[src/rtl/adc_serial_rx.sv]
// adc_serial_rx: serial ADC receiver feeding the IIR biquad datapath.
// Paces conversions at a fixed sample rate, clocks a 16-bit frame out of a
// 12-bit SPI-style ADC, converts the offset-binary code to signed Q(p).(f)
// and strobes `enable` once per completed frame.
//
// Ports:
//   sclk       system clock, rising edge
//   rst        asynchronous active-low reset
//   adc_sdata  ADC serial data in
//   adc_cs_n   ADC chip select (active-low)
//   adc_sck    ADC serial clock, idles high
//   uk         signed Q(p).(f) sample, held between strobes
//   enable     1-cycle strobe, uk new in the same cycle
//   busy       frame in progress
//   fmt_err    1-cycle pulse with enable when a leading frame bit was 1
//   overrun    1-cycle pulse when a sample tick lands while busy
module adc_serial_rx #(
    parameter  int unsigned p             = 8,
    parameter  int unsigned f             = 14,
    parameter  int unsigned ADC_BITS      = 12,
    parameter  int unsigned CLK_DIV       = 4,
    parameter  int unsigned SAMPLE_PERIOD = 500,
    localparam int unsigned Width         = 1 + p + f
) (
    input  logic             sclk,
    input  logic             rst,
    input  logic             adc_sdata,
    output logic             adc_cs_n,
    output logic             adc_sck,
    output logic [Width-1:0] uk,
    output logic             enable,
    output logic             busy,
    output logic             fmt_err,
    output logic             overrun
);

    localparam int unsigned FRAME_BITS = 16;
    localparam int unsigned SHIFT_AMT  = f - (ADC_BITS - 1);
    localparam int unsigned DIV_W      = $clog2(2 * CLK_DIV);
    localparam int unsigned TICK_W     = (SAMPLE_PERIOD > 1) ? $clog2(SAMPLE_PERIOD) : 1;
    localparam int unsigned BIT_W      = 5;

    typedef enum logic [2:0] {
        IDLE,
        START,
        SHIFT,
        DONE,
        QUIET
    } state_t;

    state_t                  state_q, state_d;
    logic [TICK_W-1:0]       tick_q;
    logic                    tick_c;
    logic [DIV_W-1:0]        div_q, div_d;
    logic [BIT_W-1:0]        bit_q, bit_d;
    logic [FRAME_BITS-1:0]   shift_q, shift_d;
    logic                    cs_n_d, sck_d, busy_d, enable_d, fmt_err_d;
    logic [Width-1:0]        uk_d;
    logic signed [ADC_BITS-1:0] samp_c;
    logic signed [Width-1:0] ext_c;

    // Free-running sample-rate counter; tick marks the wrap to zero.
    assign tick_c = (tick_q == TICK_W'(SAMPLE_PERIOD - 1));

    always_ff @(posedge sclk or negedge rst) begin
        if (!rst) begin
            tick_q  <= '0;
            overrun <= 1'b0;
        end else begin
            tick_q  <= tick_c ? '0 : tick_q + TICK_W'(1);
            overrun <= tick_c && (state_q != IDLE);
        end
    end

    // Offset binary to two's complement is an MSB flip, then scale to Q(p).(f).
    always_comb begin
        samp_c = {~shift_q[ADC_BITS-1], shift_q[ADC_BITS-2:0]};
        ext_c  = Width'(samp_c);
    end

    // State and registered outputs.
    always_ff @(posedge sclk or negedge rst) begin
        if (!rst) begin
            state_q  <= IDLE;
            div_q    <= '0;
            bit_q    <= '0;
            shift_q  <= '0;
            adc_cs_n <= 1'b1;
            adc_sck  <= 1'b1;
            busy     <= 1'b0;
            enable   <= 1'b0;
            fmt_err  <= 1'b0;
            uk       <= '0;
        end else begin
            state_q  <= state_d;
            div_q    <= div_d;
            bit_q    <= bit_d;
            shift_q  <= shift_d;
            adc_cs_n <= cs_n_d;
            adc_sck  <= sck_d;
            busy     <= busy_d;
            enable   <= enable_d;
            fmt_err  <= fmt_err_d;
            uk       <= uk_d;
        end
    end

    // Next-state and next-output logic.
    always_comb begin
        state_d   = state_q;
        div_d     = div_q;
        bit_d     = bit_q;
        shift_d   = shift_q;
        cs_n_d    = adc_cs_n;
        sck_d     = adc_sck;
        busy_d    = busy;
        uk_d      = uk;
        enable_d  = 1'b0;
        fmt_err_d = 1'b0;

        unique case (state_q)
            IDLE: begin
                if (tick_c) begin
                    state_d = START;
                    cs_n_d  = 1'b0;
                    busy_d  = 1'b1;
                    div_d   = '0;
                    bit_d   = '0;
                    shift_d = '0;
                end
            end
            START: begin
                if (div_q == DIV_W'(CLK_DIV - 1)) begin
                    state_d = SHIFT;
                    div_d   = '0;
                    sck_d   = 1'b0;
                end else begin
                    div_d = div_q + DIV_W'(1);
                end
            end
            SHIFT: begin
                if (div_q != DIV_W'(CLK_DIV - 1)) begin
                    div_d = div_q + DIV_W'(1);
                end else if (adc_sck && (bit_q == BIT_W'(FRAME_BITS))) begin
                    // High half of the 16th period finished: frame complete.
                    state_d   = DONE;
                    div_d     = '0;
                    cs_n_d    = 1'b1;
                    sck_d     = 1'b1;
                    enable_d  = 1'b1;
                    fmt_err_d = |shift_q[FRAME_BITS-1:ADC_BITS];
                    uk_d      = ext_c <<< SHIFT_AMT;
                end else begin
                    div_d = '0;
                    sck_d = ~adc_sck;
                    // Capture on the cycle where sck goes 0->1.
                    if (!adc_sck) begin
                        shift_d = {shift_q[FRAME_BITS-2:0], adc_sdata};
                        bit_d   = bit_q + BIT_W'(1);
                    end
                end
            end
            DONE: begin
                state_d = QUIET;
                div_d   = '0;
            end
            QUIET: begin
                if (div_q == DIV_W'(2 * CLK_DIV - 1)) begin
                    state_d = IDLE;
                    busy_d  = 1'b0;
                    div_d   = '0;
                end else begin
                    div_d = div_q + DIV_W'(1);
                end
            end
            default: state_d = IDLE;
        endcase
    end

endmodule

[config.mk]
export PLATFORM = ihp-sg13g2
export DESIGN_NAME = adc_serial_rx
export DESIGN_NICKNAME = d
export VERILOG_FILES = /design/src/rtl/adc_serial_rx.sv
export SDC_FILE = /design/constraint.sdc
export NUM_CORES = 1
export LEC_CHECK = 0
export BUFFER_PORTS_ARGS = -buffer_cell sg13g2_buf_1
export CORE_MARGIN = 30
export CORE_UTILIZATION = 45
export CTS_CLUSTER_DIAMETER = 100
export DETAILED_ROUTE_END_ITERATION = 12
export GPL_ROUTABILITY_DRIVEN = 0
export PLACE_DENSITY = 0.68
export REMOVE_ABC_BUFFERS = 1
export SLEW_MARGIN = 20
export SYNTH_ARGS = -nofsm -noshare
export SYNTH_HDL_FRONTEND = slang
export SYNTH_SLANG_ARGS = --single-unit
[constraint.sdc]
create_clock -name sclk -period 1.1 [get_ports sclk]
set_clock_uncertainty 0.05 [all_clocks]
set_input_delay 0.11 -clock sclk [delete_from_list [all_inputs] [get_ports sclk]]
set_output_delay 0.11 -clock sclk [all_outputs]
set_load 0.02 [all_outputs]
==> metrics, run 1 <==
status finished clean; Synth top area share 52.0%; die footprint around 28,000 um^2; Worst EP required 1.18 ns; WL Metal2 4880 um; worst skew pair latency 0.24 ns; CTS Hold Bufs 0; leading post-synthesis cells by cell area dfrbpq_1 (52%), mux2_1 (5.4%), a221oi_1 (5.1%); startpoint types flip-flop; Antenna Nets Post-Route 0; tap cell count 0; Yosys reg bits between 50 and 60; Worst Max-Slew Pin Slew 0.226 ns; GRT Total Usage 4.39%; Hold Fails Final Rpt 0; Die Span Y 166 um; synthesized cell area 5090 um^2; Routed Metal3 length 3920 um; RSZ-0062 raised after global routing true; # H-tree levels 3; pins over their fanout limit 0; CTS root buf buf_4; first-pass GRT wire length ~14,000 um; dominant synthesized flop cell dfrbpq_1; vias in the first global route 2,352; Total Neg Setup Slack 0 ns; Layout area overhead 19.7%; total gr overflow 0; routed vias 2,371; worst hold path type in2reg; total power per unit cell area 555 nW/um^2; clock buffer depth 2; maxcap violations 0; cells after synthesis 301; worst vdd ir between 0.006 and 0.007 V; Critical Path Sink Type flip-flop; DR iter-0 viols 130; core area 11,200 um^2; register area share after synthesis roughly 52%; share of layout cells above drive strength 1 14.1%; CP max FO 6; Worst EP arrival ~1.2 ns; largest net degree at the start of global routing 9; TritonCTS Sinks 54; wire length per cell 23.1 um; Clock Pin Slew Worst Setup and Hold Paths 0.05 ns; Final Util 54.3%; Leakage 0.360 uW; YS warnings 1; IO Pins 32; Die X 166 um; Metal4 wire len 215 um; leading area contributor after synthesis dfrbpq_1; most common cell in the netlist dfrbpq_1; Slew Limit Fails 0; antenna violations before repair 0; Fill cells 600; NumNets Final slightly below 400; # setup viols final 0; diodes inserted 0; Buffers on Ports 28; synth cell count leaders dfrbpq_1 (54), inv_1 (31), buf_1 (25); Avg Inst Size Synth around 17 um^2; Rel. slew slack 91.0%; CTS tree built; Period minus WS final 1.09 ns; CTS Buf Count 9; 1st-pass router iterations 4; dpl hpwl a little under 7000 um; Tcrit/Tclk final between 90% and 100%; Distinct cells, synth 32; DRT Wirelength 9020 um; routed vias/inst 6.06; starting density of the core 45.3%; drt drc 0; row cnt 28; Peak Freq roughly 0.91 GHz; CP Class reg2reg
-- power breakdown --
group	switching, uW	total [uW]	internal, uW
Combinational	31.4	43.4	12.0
Clock	399	706	307
Sequential	0	2630	2630
Total	430	3380	2950
-- cells in the final DEF, fill, tap and decap left out --
cell,count
and3_1,1
nor2_1,9
nor3_1,6
inv_1,33
nand4_1,2
a21oi_1,14
and2_1,2
a21oi_2,1
buf_16,1
and4_2,1
nor2b_1,4
nand2b_1,21
a22oi_1,17
nand3b_1,2
nor4_2,1
or2_1,2
buf_4,13
a221oi_1,18
and3_2,2
nand2_1,10
nor2_2,3
nor4_1,3
dfrbpq_2,3
nand3_1,10
mux2_1,15
buf_8,11
or4_1,3
nor3_2,3
buf_1,79
nor2b_2,2
dfrbpq_1,51
o21ai_1,19
xor2_1,1
buf_2,14
xnor2_1,3
tielo,3
a21o_1,8
-- layout make-up --
cell class,instances,area [um^2],share of cell area (%)
Clock buffer,9,131,2.14
Tie cell,3,21.8,0.357
Timing Repair Buffer,109,1060,17.5
Inverter,31,169,2.77
Multi-Input combinational cell,183,2040,33.6
Clock inverter,2,10.9,0.179
Sequential cell,54,2650,43.5
-- logic make-up (layout without fill, tap and decap cells) --
group                     count (synthesis)  in the layout  share of synthesized area, %
and+or+nand+nor                          87             87                          16.0
AOI/OAI and AO/OA                        77             77                          16.8
buffers and inverters                    63            151                          8.52
DFF                                      54             54                          52.0
muxes                                    15             15                          5.35
xor gates and xnor gates                  4              4                          1.14
other                                     1              3                         0.143
-- repair_timing --
action | CTS | global route
endpoints found under the hold margin | 0 | 0
pin swaps | 1 | 17
setup buffers | 2 | 13
gates resized for setup | 4 | 30
endpoints found under the setup margin | 14 | 41
-- through the flow --
step | cell area (um^2) | total power, uW | hold WS (ns) | instances | setup slack [ns]
after global routing | 6090 | 3470 | 0.00344 | 391 | -0.0552
final | 6090 | 3380 | 0.0149 | 391 | 0.00595
after floorplan | 4840 | 2670 | 0.157 | 271 | -0.784
after CTS | 5850 | 3400 | 0.00528 | 379 | 0.000375
after global placement | 5660 | 2710 | 0.239 | 366 | -0.0219
after detailed placement | 5660 | 2710 | 0.254 | 366 | -0.0386
-- layer usage --
metal	GRT usage, %	share of wire, %	up-vias
Metal2	11.0	54	1047
Metal1	-	-	1274
Metal3	6.98	43	50
Metal5	0	0	-
Metal4	0	2.4	0
-- path summary, 6_finish.rpt --
check	depth (start not counted)	slack (ns)	endpoint	from
min in group asynchronous	2	0.13	state_q[2]	rst
max in group asynchronous	3	0.58	shift_q[9]	rst
worst min register to register	2	0.26	busy	busy
worst max-delay path	6	0.006	bit_q[3]	div_q[2]
worst max register to register	6	0.006	bit_q[3]	div_q[2]
worst min-delay path	3	0.01	shift_q[0]	adc_sdata
-- state kept, by name, summed over array words and instances (netlist names) --
name,count
adc_cs_n,1
adc_sck,1
bit_q,5
busy,1
div_q,3
enable,1
fmt_err,1
overrun,1
shift_q,16
state_q,3
tick_q,9
uk,12
-- worst max-delay path, stage by stage (launching register included) --
cell	delay (ns)
dfrbpq_1	0.18
nand3b_1	0.18
buf_2	0.16
buf_2	0.09
or4_1	0.17
a21oi_2	0.07
a21o_1	0.08
(Power assumes the default switching activity.)
==> run 2, diff against run 1 <==
Settings changed: CORE_UTILIZATION 45 to 30, PLACE_DENSITY 0.68 to 0.49.
==> metrics, run 2 (synthesis gave the netlist of run 1 again) <==
# H-tree levels 3 (unchanged); Peak Freq 0.907 GHz (was 0.914 GHz); most common cell after layout, fill and taps aside buf_1 (unchanged); share of layout cells above drive strength 1 12.8% (was 14.1%); failing checks negative setup slack; TritonCTS Sinks 54 (unchanged); Total Neg Setup Slack -0.00247 ns (was 0 ns); Slew Limit Fails 0 (unchanged); worst hold path type in2reg (unchanged); multi-input logic area 2040 um^2 (about the same); vias in the first global route 2,399 (was 2,352); Critical Path Sink Type flip-flop (unchanged); routed vias/inst 5.97 (was 6.06); Rel. slew slack 90.8% (was 91.0%); commonest non-fill, non-tap cells in the layout buf_1 (87), dfrbpq_1 (51), inv_1 (33) (was buf_1 (79), dfrbpq_1 (51), inv_1 (33)); critical path's top delay family simple AND/OR/NAND/NOR gates (unchanged); crit path buf inv count 2 (unchanged); clock buffer depth 2 (unchanged); Final WS setup -0.00247 ns (was 0.00595 ns); Clock Pin Slew Worst Setup and Hold Paths 0.05 ns (about the same); Die Span Y 190 um (was 166 um); Worst EP required 1.18 ns (about the same); Worst EP arrival 1.18 ns (was 1.17 ns); core area 16,700 um^2 (was 11,200 um^2); CTS root buf buf_4 (unchanged); dpl hpwl 7190 um (was 6880 um); largest net degree at the start of global routing 9 (unchanged); register with the most flip-flops shift_q (unchanged); Worst Max-Slew Pin Slew 0.231 ns (was 0.226 ns); row cnt 34 (was 28); status complete, but fails checks (was finished clean); RSZ-0062 raised after global routing true (unchanged); Leakage 0.688 uW (was 0.360 uW); DRT Wirelength 9670 um (was 9020 um); register area 2650 um^2 (unchanged); CTS tree built (unchanged); tap cell count 0 (unchanged); Die X 190 um (was 166 um); starting density of the core 30.5% (was 45.3%); total gr overflow 0 (unchanged); worst-path cell chain and3_2, and4_2, buf_8, buf_1, a221oi_1, nand2b_1 (was nand3b_1, buf_2, buf_2, or4_1, a21oi_2, a21o_1); largest registers shift_q (16), uk (12), tick_q (9) (unchanged); wire length per cell 24.4 um (was 23.1 um); first-pass GRT wire length 14,800 um (was 14,400 um); max FFs per register 16 (unchanged); pins over their fanout limit 0 (unchanged); Final Util 37.0% (was 54.3%); IO Pins 32 (unchanged); total power per unit cell area 553 nW/um^2 (was 555 nW/um^2); 1st-pass router iterations 4 (unchanged); CP max FO 7 (was 6); slowest cell on the critical path and4_2 (was dfrbpq_1); startpoint types flip-flop (unchanged); maxcap violations 0 (unchanged); Period minus WS final 1.10 ns (was 1.09 ns); Fill cells 1,055 (was 600); Layout area overhead 21.0% (was 19.7%); antenna violations before repair 0 (unchanged); die footprint 36,200 um^2 (was 27,700 um^2); diodes inserted 0 (unchanged); drt drc 0 (unchanged); # setup viols final 1 (was 0); worst skew pair latency 0.24 ns (about the same); routed vias 2,372 (was 2,371); Crit path largest cell delay 0.22 ns (was 0.18 ns); CTS Buf Count 9 (unchanged); Tcrit/Tclk final 100% (was 99.5%); Hold Fails Final Rpt 0 (unchanged); CP Class reg2reg (unchanged); GRT Total Usage 3.58% (was 4.39%); DR iter-0 viols 101 (was 130); worst vdd ir 0.00498 V (was 0.00639 V); Antenna Nets Post-Route 0 (unchanged); Buffers on Ports 28 (unchanged); NumNets Final 400 (was 394)
run 2: cell count changes in the layout (fill, tap and decap cells not counted):
cell	delta
buf_1	+8
buf_16	+2
buf_4	-2
buf_8	-2
nor2b_1	+2
nor2b_2	-2
run 2: per-layer routing:
metal	track usage (%)	vias up	wire length, um
Metal5	0	-	0
Metal4	0	0	211
Metal3	6.25	44	4460
Metal2	8.28	1049	5000
Metal1	-	1279	-
run 2: through the flow:
stage	power, uW	setup slack, ns	area (um^2)	hold WS, ns	instances
after floorplan	2670	-0.784	4840	0.157	271
after global placement	2710	0.00526	5720	0.238	371
after detailed placement	2710	-0.0376	5720	0.236	371
after CTS	3440	-0.00626	5900	0.00905	383
after global routing	3510	-0.0702	6160	0.0111	397
final	3400	-0.00247	6160	0.0233	397
run 2: layout make-up:
class                      count  share of cell area (%)
multi-input combinational    183                    33.1
sequential                    54                    43.1
clock inverter                 2                   0.177
clock buffer                   9                    2.12
tie                            3                   0.354
timing repair buffer         115                    18.4
inverter                      31                    2.74
run 2: path summary, 6_finish.rpt:
path                            from           to  slack (ns)  depth (start not counted)
max in group asynchronous        rst       uk[14]        0.56                          3
max                        tick_q[0]  shift_q[12]      -0.002                          6
min in group asynchronous        rst    tick_q[4]        0.14                          2
min                        adc_sdata   shift_q[0]        0.02                          3
min reg2reg                     busy         busy        0.25                          2
max reg2reg                tick_q[0]  shift_q[12]      -0.002                          6
run 2: repair_timing:
action	in CTS	in global routing
hold endpoints to repair	0	0
setup buffers	1	14
endpoints found under the setup margin	12	40
hold buffers	0	0
pin swaps	1	18
gates resized for setup	3	22
run 2: worst register-to-register path: stages (launching register included):
cell and delay, ns:
dfrbpq_2 0.20, and3_2 0.14, and4_2 0.22, buf_8 0.10
buf_1 0.09, a221oi_1 0.09, nand2b_1 0.11
run 2: report_power, final:
group	switching [uW]	internal, uW
combinational	32.7	9.92
sequential	0	2630
clock	422	307
==> run 3, diff against run 2 <==
Settings changed: CELL_PAD_IN_SITES_DETAIL_PLACEMENT from default to 0, CELL_PAD_IN_SITES_GLOBAL_PLACEMENT from default to 1, PLACE_DENSITY 0.49 to 0.58.
==> metrics, run 3 (synthesis gave the netlist of run 1 again) <==
status finished clean (was complete, but fails checks); Hold Fails Final Rpt 0 (unchanged); CTS root buf buf_4 (unchanged); startpoint types flip-flop (unchanged); RSZ-0062 raised after global routing true (unchanged); Critical Path Sink Type flip-flop (unchanged); antenna violations before repair 0 (unchanged); total power per unit cell area 559 nW/um^2 (was 553 nW/um^2); routed vias/inst 5.87 (was 5.97); Worst EP arrival 1.17 ns (was 1.18 ns); CP max FO 5 (was 7); IO Pins 32 (unchanged); Peak Freq 0.914 GHz (was 0.907 GHz); clock buffer depth 2 (unchanged); routed vias 2,317 (was 2,372); vias in the first global route 2,435 (was 2,399); Routed Metal3 length 4370 um (was 4460 um); NumNets Final 398 (was 400); commonest non-fill, non-tap cells in the layout buf_1 (80), dfrbpq_1 (51), inv_1 (32) (was buf_1 (87), dfrbpq_1 (51), inv_1 (33)); Worst EP required 1.17 ns (was 1.18 ns); CTS Buf Count 9 (unchanged); Net Sw Power 443 uW (was 454 uW); Internal 2950 uW (about the same); Layout area overhead 19.4% (was 21.0%); Final Cell Area 6070 um^2 (was 6160 um^2); Power Total 3390 uW (was 3400 uW); total gr overflow 0 (unchanged); worst skew pair latency 0.23 ns (was 0.24 ns); diodes inserted 0 (unchanged); dpl hpwl 7150 um (was 7190 um); max FFs per register 16 (unchanged); Period minus WS final 1.09 ns (was 1.10 ns); maxcap violations 0 (unchanged); Combinational Power Share 1.3% (about the same); Antenna Nets Post-Route 0 (unchanged); Tcrit/Tclk final 99.5% (was 100%); largest registers shift_q (16), uk (12), tick_q (9) (unchanged); largest net degree at the start of global routing 9 (unchanged); Rel. slew slack 91.0% (was 90.8%); 1st-pass router iterations 4 (unchanged); row cnt 34 (unchanged); worst vdd ir 0.00594 V (was 0.00498 V); die footprint 36,200 um^2 (unchanged); worst reg2reg path depth 5 (was 6); register with the most flip-flops shift_q (unchanged); wire length per cell 24.0 um (was 24.4 um); reg2reg end adc_cs_n (was shift_q[12]); Clock Pin Slew Worst Setup and Hold Paths 0.05 ns (about the same); clock power share 21.2% (was 21.4%); worst hold path type in2async (was in2reg); worst-path cell chain and3_2, and4_2, buf_2, and3_1, a21o_1 (was and3_2, and4_2, buf_8, buf_1, a221oi_1, nand2b_1); first-pass GRT wire length 15,100 um (was 14,800 um); Slew Limit Fails 0 (unchanged); share of layout cells above drive strength 1 14.9% (was 12.8%); Crit path largest cell delay 0.24 ns (was 0.22 ns); Leakage 0.690 uW (was 0.688 uW); Placed Area 5660 um^2 (was 5720 um^2); DR iter-0 viols 79 (was 101); CP Class reg2reg (unchanged); TritonCTS Sinks 54 (unchanged); starting density of the core 30.5% (unchanged); pins over their fanout limit 0 (unchanged); core area 16,700 um^2 (unchanged); reg2reg setup slack 0.006 ns (was -0.002 ns); Worst Max-Slew Pin Slew 0.226 ns (was 0.231 ns); DRT Wirelength 9460 um (was 9670 um); CTS tree built (unchanged); tap cell count 0 (unchanged); Buffers on Ports 28 (unchanged); Die Span Y 190 um (unchanged); Metal4 wire len 104 um (was 211 um); # H-tree levels 3 (unchanged); GRT Total Usage 3.60% (was 3.58%); Reg power frac 77.5% (was 77.3%); slowest cell on the critical path and4_2 (unchanged); Die X 190 um (unchanged); # setup viols final 0 (was 1); most common cell after layout, fill and taps aside buf_1 (unchanged); WL Metal2 4990 um (was 5000 um); drt drc 0 (unchanged); reg2reg start tick_q[0] (unchanged); Net Sw Frac 13.1% (was 13.4%)
==> run 3: layout make-up <==
cell class	count	area, um^2
Clock buffer	9	131
Clock inverter	2	10.9
Fill cell	1071	10600
Inverter	31	171
Multi-Input combinational cell	183	2050
Sequential cell	54	2650
Tie cell	3	21.8
Timing Repair Buffer	113	1040
==> run 3: how the worst max path moves through the flow <==
stage / start / endpoint / slack, ns / cells after the start
2_1_floorplan: state_q[1] / uk[14] / -0.78 / 4
5_1_grt: div_q[2] / uk[7] / -0.08 / 7
3_3_place_gp: tick_q[0] / bit_q[3] / -0.02 / 5
6_report: tick_q[0] / adc_cs_n / 0.006 / 5
4_1_cts: tick_q[5] / shift_q[14] / -0.02 / 5
3_5_place_dp: adc_sck / uk[3] / -0.06 / 5
==> run 3: what timing repair did <==
item / CTS / global route
endpoints found under the setup margin: 35 / 43
resized for setup: 6 / 24
hold buffers: 0 / 1
pin swaps: 2 / 6
cloned: 0 / 0
setup buffers: 10 / 6
endpoints found under the hold margin: 0 / 1
==> run 3: worst max-delay path, delay by kind of cell (launching register included) <==
| kind | cells | cell delay, ns |
|---|---|---|
| flip-flops | 1 | 0.20 |
| AND/OR/NAND/NOR | 3 | 0.53 |
| AO/OA/AOI/OAI | 1 | 0.08 |
| buffers and inverters | 1 | 0.13 |
==> run 3: per-layer routing <==
metal   track usage, %  vias up  part of all wire [%]
Metal1               -     1279                     -
Metal2            8.64     1014                    53
Metal3            6.03       24                    46
Metal4               0        0                   1.1
Metal5               0        -                     0
==> run 3: power by group through the flow <==
stage	clock, uW	combinational [uW]	sequential (uW)
2_1_floorplan	0	3.95	2670
3_3_place_gp	0	42.5	2670
3_5_place_dp	0	43.1	2670
4_1_cts	765	43.0	2630
5_1_grt	837	49.2	2620
6_report	719	43.6	2630
==> run 3: through the flow <==
stage	hold WS (ns)	TNS, ns	setup WS, ns	utilization [%]	cells
global placement	0.236	-0.0378	-0.0193	34.0	370
detailed placement	0.241	-0.710	-0.0568	34.0	370
floorplan	0.157	-18.55	-0.784	-	271
global route	0.118	-1.95	-0.0818	36.5	395
CTS	0.00115	-0.131	-0.0184	35.5	391
finish	0.129	0	0.00579	36.5	395
